===== src/rtl/telem_tx.sv =====
// telem_tx: periodic UART telemetry frame (AA 55 batt torque curr), 8N1, LSB first.
// Optional macro TELEM_CHKSUM_EN appends a 9th byte: mod-256 sum of bytes 2..7.
module telem_tx #(
    parameter int BAUD_DIV    = 2604,
    parameter int PERIOD_BITS = 20
) (
    input  logic        clk,
    input  logic        rst,
    input  logic [11:0] batt,
    input  logic [11:0] avg_torque,
    input  logic [11:0] avg_curr,
    output logic        TX,
    output logic        busy,
    output logic        frm_done
);
`ifdef TELEM_CHKSUM_EN
    localparam int IW = 4;
    localparam int NB = 9;
`else
    localparam int IW = 3;
    localparam int NB = 8;
`endif
    localparam int BW = (BAUD_DIV > 2) ? $clog2(BAUD_DIV) : 1;
    localparam logic [BW-1:0] BLAST = BW'(BAUD_DIV - 1);
    localparam logic [BW-1:0] BPRE  = BW'(BAUD_DIV - 2);
    localparam logic [IW-1:0] LAST  = IW'(NB - 1);

    typedef enum logic [1:0] {IDLE, LOAD, SHIFT} state_t;

    state_t                 state_q, state_d;
    logic [PERIOD_BITS-1:0] per_q;
    logic [BW-1:0]          baud_q, baud_d;
    logic [3:0]             bit_q, bit_d;
    logic [IW-1:0]          idx_q, idx_d;
    logic [7:0]             sh_q, sh_d;
    logic                   tx_q, tx_d, busy_q, busy_d, done_q, done_d;
    logic [11:0]            batt_q, batt_d, torq_q, torq_d, curr_q, curr_d;
    logic                   req;
    logic [NB-1:0][7:0]     frm_b;

    assign req      = &per_q;
    assign TX       = tx_q;
    assign busy     = busy_q;
    assign frm_done = done_q;

`ifdef TELEM_CHKSUM_EN
    logic [7:0] chk;
    assign chk   = {4'h0, batt_q[11:8]} + batt_q[7:0] + {4'h0, torq_q[11:8]} + torq_q[7:0]
                 + {4'h0, curr_q[11:8]} + curr_q[7:0];
    assign frm_b = {chk, curr_q[7:0], {4'h0, curr_q[11:8]}, torq_q[7:0], {4'h0, torq_q[11:8]},
                    batt_q[7:0], {4'h0, batt_q[11:8]}, 8'h55, 8'hAA};
`else
    assign frm_b = {curr_q[7:0], {4'h0, curr_q[11:8]}, torq_q[7:0], {4'h0, torq_q[11:8]},
                    batt_q[7:0], {4'h0, batt_q[11:8]}, 8'h55, 8'hAA};
`endif

    // State, counters, snapshots and registered line outputs; reset forces the line idle at once.
    always_ff @(posedge clk or posedge rst) begin
        if (rst) begin
            state_q <= IDLE;
            per_q   <= '0;
            baud_q  <= '0;
            bit_q   <= '0;
            idx_q   <= '0;
            sh_q    <= '0;
            tx_q    <= 1'b1;
            busy_q  <= 1'b0;
            done_q  <= 1'b0;
            batt_q  <= '0;
            torq_q  <= '0;
            curr_q  <= '0;
        end else begin
            state_q <= state_d;
            per_q   <= per_q + 1'b1;
            baud_q  <= baud_d;
            bit_q   <= bit_d;
            idx_q   <= idx_d;
            sh_q    <= sh_d;
            tx_q    <= tx_d;
            busy_q  <= busy_d;
            done_q  <= done_d;
            batt_q  <= batt_d;
            torq_q  <= torq_d;
            curr_q  <= curr_d;
        end
    end

    // Next state: the inter-byte stop bit ends one clock early so the LOAD clock completes it.
    always_comb begin
        state_d = state_q;
        baud_d  = baud_q;
        bit_d   = bit_q;
        idx_d   = idx_q;
        sh_d    = sh_q;
        tx_d    = tx_q;
        busy_d  = busy_q;
        done_d  = 1'b0;
        batt_d  = batt_q;
        torq_d  = torq_q;
        curr_d  = curr_q;
        case (state_q)
            IDLE: begin
                idx_d  = '0;
                tx_d   = 1'b1;
                busy_d = 1'b0;
                if (req) begin
                    state_d = LOAD;
                    batt_d  = batt;
                    torq_d  = avg_torque;
                    curr_d  = avg_curr;
                end
            end
            LOAD: begin
                sh_d    = frm_b[idx_q];
                tx_d    = 1'b0;
                busy_d  = 1'b1;
                baud_d  = '0;
                bit_d   = '0;
                state_d = SHIFT;
            end
            SHIFT: begin
                baud_d = baud_q + 1'b1;
                if (bit_q == 4'd9 && idx_q != LAST && baud_q == BPRE) begin
                    state_d = LOAD;
                    idx_d   = idx_q + 1'b1;
                end else if (baud_q == BLAST) begin
                    baud_d = '0;
                    if (bit_q == 4'd9) begin
                        state_d = IDLE;
                        busy_d  = 1'b0;
                        done_d  = 1'b1;
                    end else begin
                        bit_d = bit_q + 1'b1;
                        tx_d  = sh_q[0];
                        sh_d  = {1'b1, sh_q[7:1]};
                    end
                end
            end
            default: state_d = IDLE;
        endcase
    end
endmodule


===== config.mk =====
export PLATFORM = asap7
export DESIGN_NAME = telem_tx
export DESIGN_NICKNAME = d
export VERILOG_FILES = /design/src/rtl/telem_tx.sv
export SDC_FILE = /design/constraint.sdc
export NUM_CORES = 1
export LEC_CHECK = 0
export ABC_AREA = 1
export BUFFER_PORTS_ARGS = -buffer_cell BUFx2_ASAP7_75t_R
export CORE_UTILIZATION = 51
export CORNER = BC
export CTS_CLUSTER_DIAMETER = 5
export CTS_CLUSTER_SIZE = 12
export DETAILED_ROUTE_END_ITERATION = 8
export HOLD_SLACK_MARGIN = 5.0
export PLACE_DENSITY_LB_ADDON = 0.15
export SLEW_MARGIN = 20
export SYNTH_ARGS = -nofsm -noshare
export SYNTH_HDL_FRONTEND = slang
export SYNTH_SLANG_ARGS = --single-unit

===== constraint.sdc =====
# times in ps, capacitances in fF
create_clock -name clk -period 310 [get_ports clk]
set_input_delay 31 -clock clk [delete_from_list [all_inputs] [get_ports clk]]
set_output_delay 31 -clock clk [all_outputs]
set_load 0.5 [all_outputs]

==> flow_summary.toml, run 1 <==
[run_status]
status = "complete, no violations"

[yosys]
synth.distinct_cells = 31
ys_seq_area_share_pct = 40.95
avgSynthCellArea_um2 = 0.1424
ys_ff_latch = 88
yosysTopAreaCellShare_pct = 40.95
netlist_instances = 572
synth_area_um2 = 81.46
synth_area_leaders = "DFFASRHQNx1 (41%), NOR2x1 (9.2%), NOR3x1 (8.1%)"
ys_warn_count = 1
yosysTopAreaCell = "DFFASRHQNx1"

[power_and_ir_drop]
p_leak_uw = 0.04512
p_per_area_nw_per_um2 = 6781
total_power_uw = 655.5
ir_drop_mv = 2.570

[global_routing]
grt_remaining_overflow = 0
grt_max_degree = 47
track_usage_pct = 8.467
grt_pass1_wl_mm = 2.340
first_global_vias = 5023

[route]
wl_m2_um = 556
drcViolationCount = 0
first_pass_iters = 3
vias = 5282
route.m3.wl_um = 718
routed_wl_mm = 1.403
viasPerCell = 6.149
ant_nets = 0
drt_iter0_markers = 126
wl_per_cell_um = 1.633
route.m4.wl_um = 96

[min_path]
hold_path_class = "in -> reg"

[floorplan]
start_util_pct = 52.13
die-area_um2 = 214.3
fp.dieH_um = 14.64
ios = 41
fp-row-count = 46
die_w_um = 14.64
core-area_um2 = 156.3

[job]
drv_cap = 0

[finish]
final_common_cell = "BUFx2"
area_growth_pct = 18.67
nets = 800
final_cell_mix = "BUFx2 (108), DFFASRHQNx1 (88), TIEHIx1 (88), NOR2x1 (86), INVx1 (79)"
drive_gt1_share_pct = 26.34
diodes = 0

[sta]
fin_skew_ps = 4.198
finalCritPeriodShare_pct = 87.84
tns_ps = 0
tightest_slew_ps = 157.6
hold_ws_ps = 6.843
maxSlewHeadroom_pct = 50.75
finalSetupViolCount = 0
fin_crit_ps = 272.3
hold_violations = 0
grt_setup_unrepaired = "no"
slew_viol_final = 0
fmax_mhz = 3673
finalWorstSetupSlack_ps = 37.71

[worst_setup_path]
critPathCaptureType = "register"
crit_type = "reg -> reg"
worstPathRequired_ps = 349
crit_fanout = 17
crit_path_start_kind = "register"
worstPathArrival_ps = 311

[clocking]
clockBufferDepth = 2
cts_setup_buffers = 0
clkTransAtPathRegs_ps = 23
cts_sinks = 88
h-tree-depth = 3
cts_tree = "built"
clk_latency_ps = 51
cts_buffers = 9
clockRootBuffer = "BUFx4"

[placement]
io_buffers = 40
routabilityCongestion = 0.5585
place_ws_ps = 43.70
hpwl_mm = 1.016
==> routing by layer <==
metal | track usage, % | part of all wire [%] | vias up
M5 | 2.521 | 2.3 | 0
M7 | 0 | 0 | -
M3 | 17.14 | 51 | 214
M1 | - | - | 2109
M2 | 19.59 | 40 | 2936
M6 | 0 | 0 | 0
M4 | 2.140 | 6.8 | 23
==> flip-flops by register name (all words and copies together) (netlist names), 3 cells and up <==
signal	count
torq_q	12
sh_q	8
baud_q	12
per_q	20
curr_q	12
batt_q	12
bit_q	4
idx_q	3
==> power by group <==
part           leakage [uW]  internal (uW)  switching (uW)
clock network       0.00147            111             178
logic                0.0341           32.9            43.3
registers           0.00959            287            3.66
total                0.0451            430             225
==> repair_timing <==
action,4_1_cts,5_1_grt
hold buffers,66,2
hold endpoints to repair,36,2
gates resized for setup,0,0
==> metrics by stage <==
| stage | instance area [um^2] | utilization [%] | std cells |
|---|---|---|---|
| after global placement | 89.45 | 57.24 | 775 |
| after global routing | 96.67 | 61.86 | 859 |
| final | 96.67 | 61.86 | 859 |
| after floorplan | 85.26 | - | 659 |
| after CTS | 96.52 | 61.77 | 857 |
| after detailed placement | 89.45 | 57.24 | 775 |
==> area by class of cell <==
class,instances,area [um^2]
Inverter,87,3.951
Fill cell,809,59.60
Clock inverter,6,1.108
Tie cell,88,3.849
Tap cell,92,2.683
Sequential cell,88,33.36
Clock buffer,10,1.152
Timing Repair Buffer,120,9.098
Multi-Input combinational cell,368,41.47
==> kinds of logic (layout without fill, tap and decap cells) <==
| logic type | Yosys count | count (layout) | share of synthesized area [%] |
|---|---|---|---|
| buffers and inverters | 115 | 223 | 8.090 |
| AND/OR/NAND/NOR | 224 | 224 | 29.98 |
| other | 1 | 88 | 0.05370 |
| AO/OA/AOI/OAI | 128 | 128 | 17.77 |
| XOR/XNOR | 16 | 16 | 3.150 |
| flip-flops | 88 | 88 | 40.95 |
==> cell usage after synthesis <==
cell type / n
OR5x1: 2
AO32x1: 3
OA21x2: 14
AOI21x1: 53
AND3x1: 13
INVx1: 80
NOR2x1: 86
BUFx2: 10
AND2x4: 2
AOI211x1: 1
OAI21x1: 29
AOI22x1: 7
OR2x2: 3
NAND3x2: 2
AO21x1: 19
XNOR2x2: 1
AND2x2: 12
NAND2x1: 44
NAND2x2: 2
AO22x1: 1
TIEHIx1: 1
INVx3: 2
BUFx6f: 6
XOR2x2: 15
OAI22x1: 1
DFFASRHQNx1: 88
BUFx3: 12
NOR3x1: 41
NAND3x1: 10
NOR2x2: 7
INVx2: 5
==> worst max-delay path, cell delays in order, from the launching register on <==
cell         delay (ps)
DFFASRHQNx1          73
INVx3                23
NOR2x2               37
OAI21x1              54
NAND2x2              45
AOI21x1              14
NOR2x1                9
==> path summary, 6_finish.rpt <==
path | from | to | slack (ps) | depth (start not counted)
max | state_q[0] | bit_q[2] | 38 | 6
min | avg_torque[2] | torq_q[2] | 7 | 4
max reg2reg | state_q[0] | bit_q[2] | 38 | 6
min reg2reg | busy | busy | 40 | 1
max in group asynchronous | rst | sh_q[0] | 204 | 3
min in group asynchronous | rst | per_q[2] | 7 | 2
Power figures use the tool's default switching activity.
==> inputs of run 2 (changes only) <==
--- a/config.mk
+++ b/config.mk
@@ -7,7 +7,9 @@
 export LEC_CHECK = 0
 export ABC_AREA = 1
 export BUFFER_PORTS_ARGS = -buffer_cell BUFx2_ASAP7_75t_R
-export CORE_UTILIZATION = 51
+export CELL_PAD_IN_SITES_DETAIL_PLACEMENT = 0
+export CELL_PAD_IN_SITES_GLOBAL_PLACEMENT = 2
+export CORE_UTILIZATION = 42
 export CORNER = BC
 export CTS_CLUSTER_DIAMETER = 5
 export CTS_CLUSTER_SIZE = 12
==> flow_summary.toml, run 2 (same netlist as run 1, synthesis figures left out) <==
[sta]
slew_viol_final = 0
tns_ps = 0
fin_crit_ps = 249.6
maxSlewHeadroom_pct = 55.27
tightest_slew_ps = 143.1
fin_skew_ps = 4.050
fmax_mhz = 4007
finalSetupViolCount = 0
finalCritPeriodShare_pct = 80.51
finalWorstSetupSlack_ps = 60.42
hold_violations = 0
hold_ws_ps = 7.232
grt_setup_unrepaired = "no"

[route]
viasPerCell = 6.169
routed_wl_mm = 1.513
ant_nets = 0
drcViolationCount = 0
route.m4.wl_um = 74
vias = 5219
route.m3.wl_um = 769
first_pass_iters = 3
drt_iter0_markers = 120
wl_per_cell_um = 1.788
wl_m2_um = 636

[finish]
final_cell_mix = "DFFASRHQNx1 (88), TIEHIx1 (88), NOR2x1 (86), BUFx2 (84), INVx1 (79)"
final_cells = 846
diodes = 0
area_growth_pct = 16.56
top_register = "per_q"
largest_reg_flops = 20
nFillCells = 1035
drive_gt1_share_pct = 24.06
nets = 777

[worst_setup_path]
crit_fanout = 31
path_cells = "NOR2x2, NAND3x2, NOR2x2, NAND3x2, BUFx3, NOR3x1, NOR2x1"
critPathCaptureType = "register"
crit_path_top_delay_cell = "DFFASRHQNx1"
crit_type = "reg -> reg"
crit_path_max_incr_delay_ps = 54
crit_path_start_kind = "register"
worst-path-buf-inv = 1
worstPathArrival_ps = 285
worstPathRequired_ps = 345
cp_top_family = "simple AND/OR/NAND/NOR gates"

[global_routing]
grt_max_degree = 43
grt_remaining_overflow = 0
grt_pass1_wl_mm = 2.486
first_global_vias = 4997
track_usage_pct = 7.714

[clocking]
clockBufferDepth = 2
clk_latency_ps = 49
h-tree-depth = 3
cts_tree = "built"
cts.hold.buffers_added = 36
cts_buffers = 9
cts_setup_buffers = 0
clockRootBuffer = "BUFx4"
postCtsResizedCells = 0
clkTransAtPathRegs_ps = 21
cts_sinks = 88

[power_and_ir_drop]
pwr-share-comb_pct = 10.8
seqPwrFrac_pct = 44.5
clockPowerShare_pct = 44.7
total_power_uw = 652.6
p_per_area_nw_per_um2 = 6873
p_leak_uw = 0.04421
p_sw_share_pct = 30.59
intPower_uw = 452.9
p_switching_uw = 199.7
ir_drop_mv = 3.249

[min_path]
hold_path_class = "in -> reg"

[placement]
routabilityCongestion = 0.5265
dpl.cell_count = 787
hpwl_mm = 1.090
place_ws_ps = 69.23
io_buffers = 40

[job]
drv_cap = 0

[floorplan]
fp.dieH_um = 15.93
start_util_pct = 42.63
ios = 41
fp-row-count = 51
die_w_um = 15.93
die-area_um2 = 253.6
core-area_um2 = 191.1

[run_status]
status = "complete, no violations"
==> run 2: changes by cell type in the layout (fill, tap and decap cells not counted) <==
| cell | before | now |
|---|---|---|
| BUFx12 | 1 | 2 |
| BUFx2 | 108 | 84 |
| INVx5 | 4 | 1 |
| INVx4 | 0 | 1 |
| INVx3 | 2 | 3 |
| CKINVDCx6p67 | 2 | 0 |
| BUFx3 | 9 | 11 |
| BUFx8 | 0 | 1 |
==> run 2: cell type report <==
class	count	area [um^2]	area share (%)
multi-input combinational	368	41.47	43.67
sequential	88	33.36	35.14
timing repair buffer	97	7.450	7.847
inverter	87	3.951	4.162
tie	88	3.849	4.054
tap	102	2.974	3.133
clock buffer	13	1.633	1.720
clock inverter	3	0.2624	0.2764
==> run 2: path summary, 6_finish.rpt <==
kind	startpoint	end	slack (ps)	cells past startpoint
setup / recovery	per_q[0]	batt_q[7]	60	7
hold / removal	avg_torque[0]	torq_q[0]	7	4
setup reg to reg	per_q[0]	batt_q[7]	60	7
hold reg to reg	busy	busy	38	1
max in group asynchronous	rst	sh_q[1]	221	3
min in group asynchronous	rst	per_q[1]	12	2
==> run 2: power by group through the flow <==
stage	clock network, uW	registers, uW	logic [uW]
after floorplan	0	300	39.9
after global placement	0	300	58.2
after detailed placement	0	300	58.7
after CTS	297	291	68.7
after global routing	307	291	75.1
final	292	291	70.3
==> run 2: per-layer routing <==
metal	GRT usage, %	vias to the layer above	share of wire (%)
M3	15.94	174	51
M6	0	0	0
M5	1.884	0	2.0
M1	-	2063	-
M2	18.10	2952	42
M7	0	-	0
M4	1.625	30	4.9
==> run 2: worst min-delay path: cells and delay by family <==
kind          cells  cell delay (ps)
buf+inv           2               23
simple gates      2               15
==> run 2: stage by stage <==
| stage | cell area [um^2] | util [%] |
|---|---|---|
| finish | 94.95 | 49.68 |
| global route | 94.95 | 49.68 |
| CTS | 94.43 | 49.42 |
| detailed placement | 89.91 | 47.05 |
| global placement | 89.91 | 47.05 |
| floorplan | 85.26 | - |
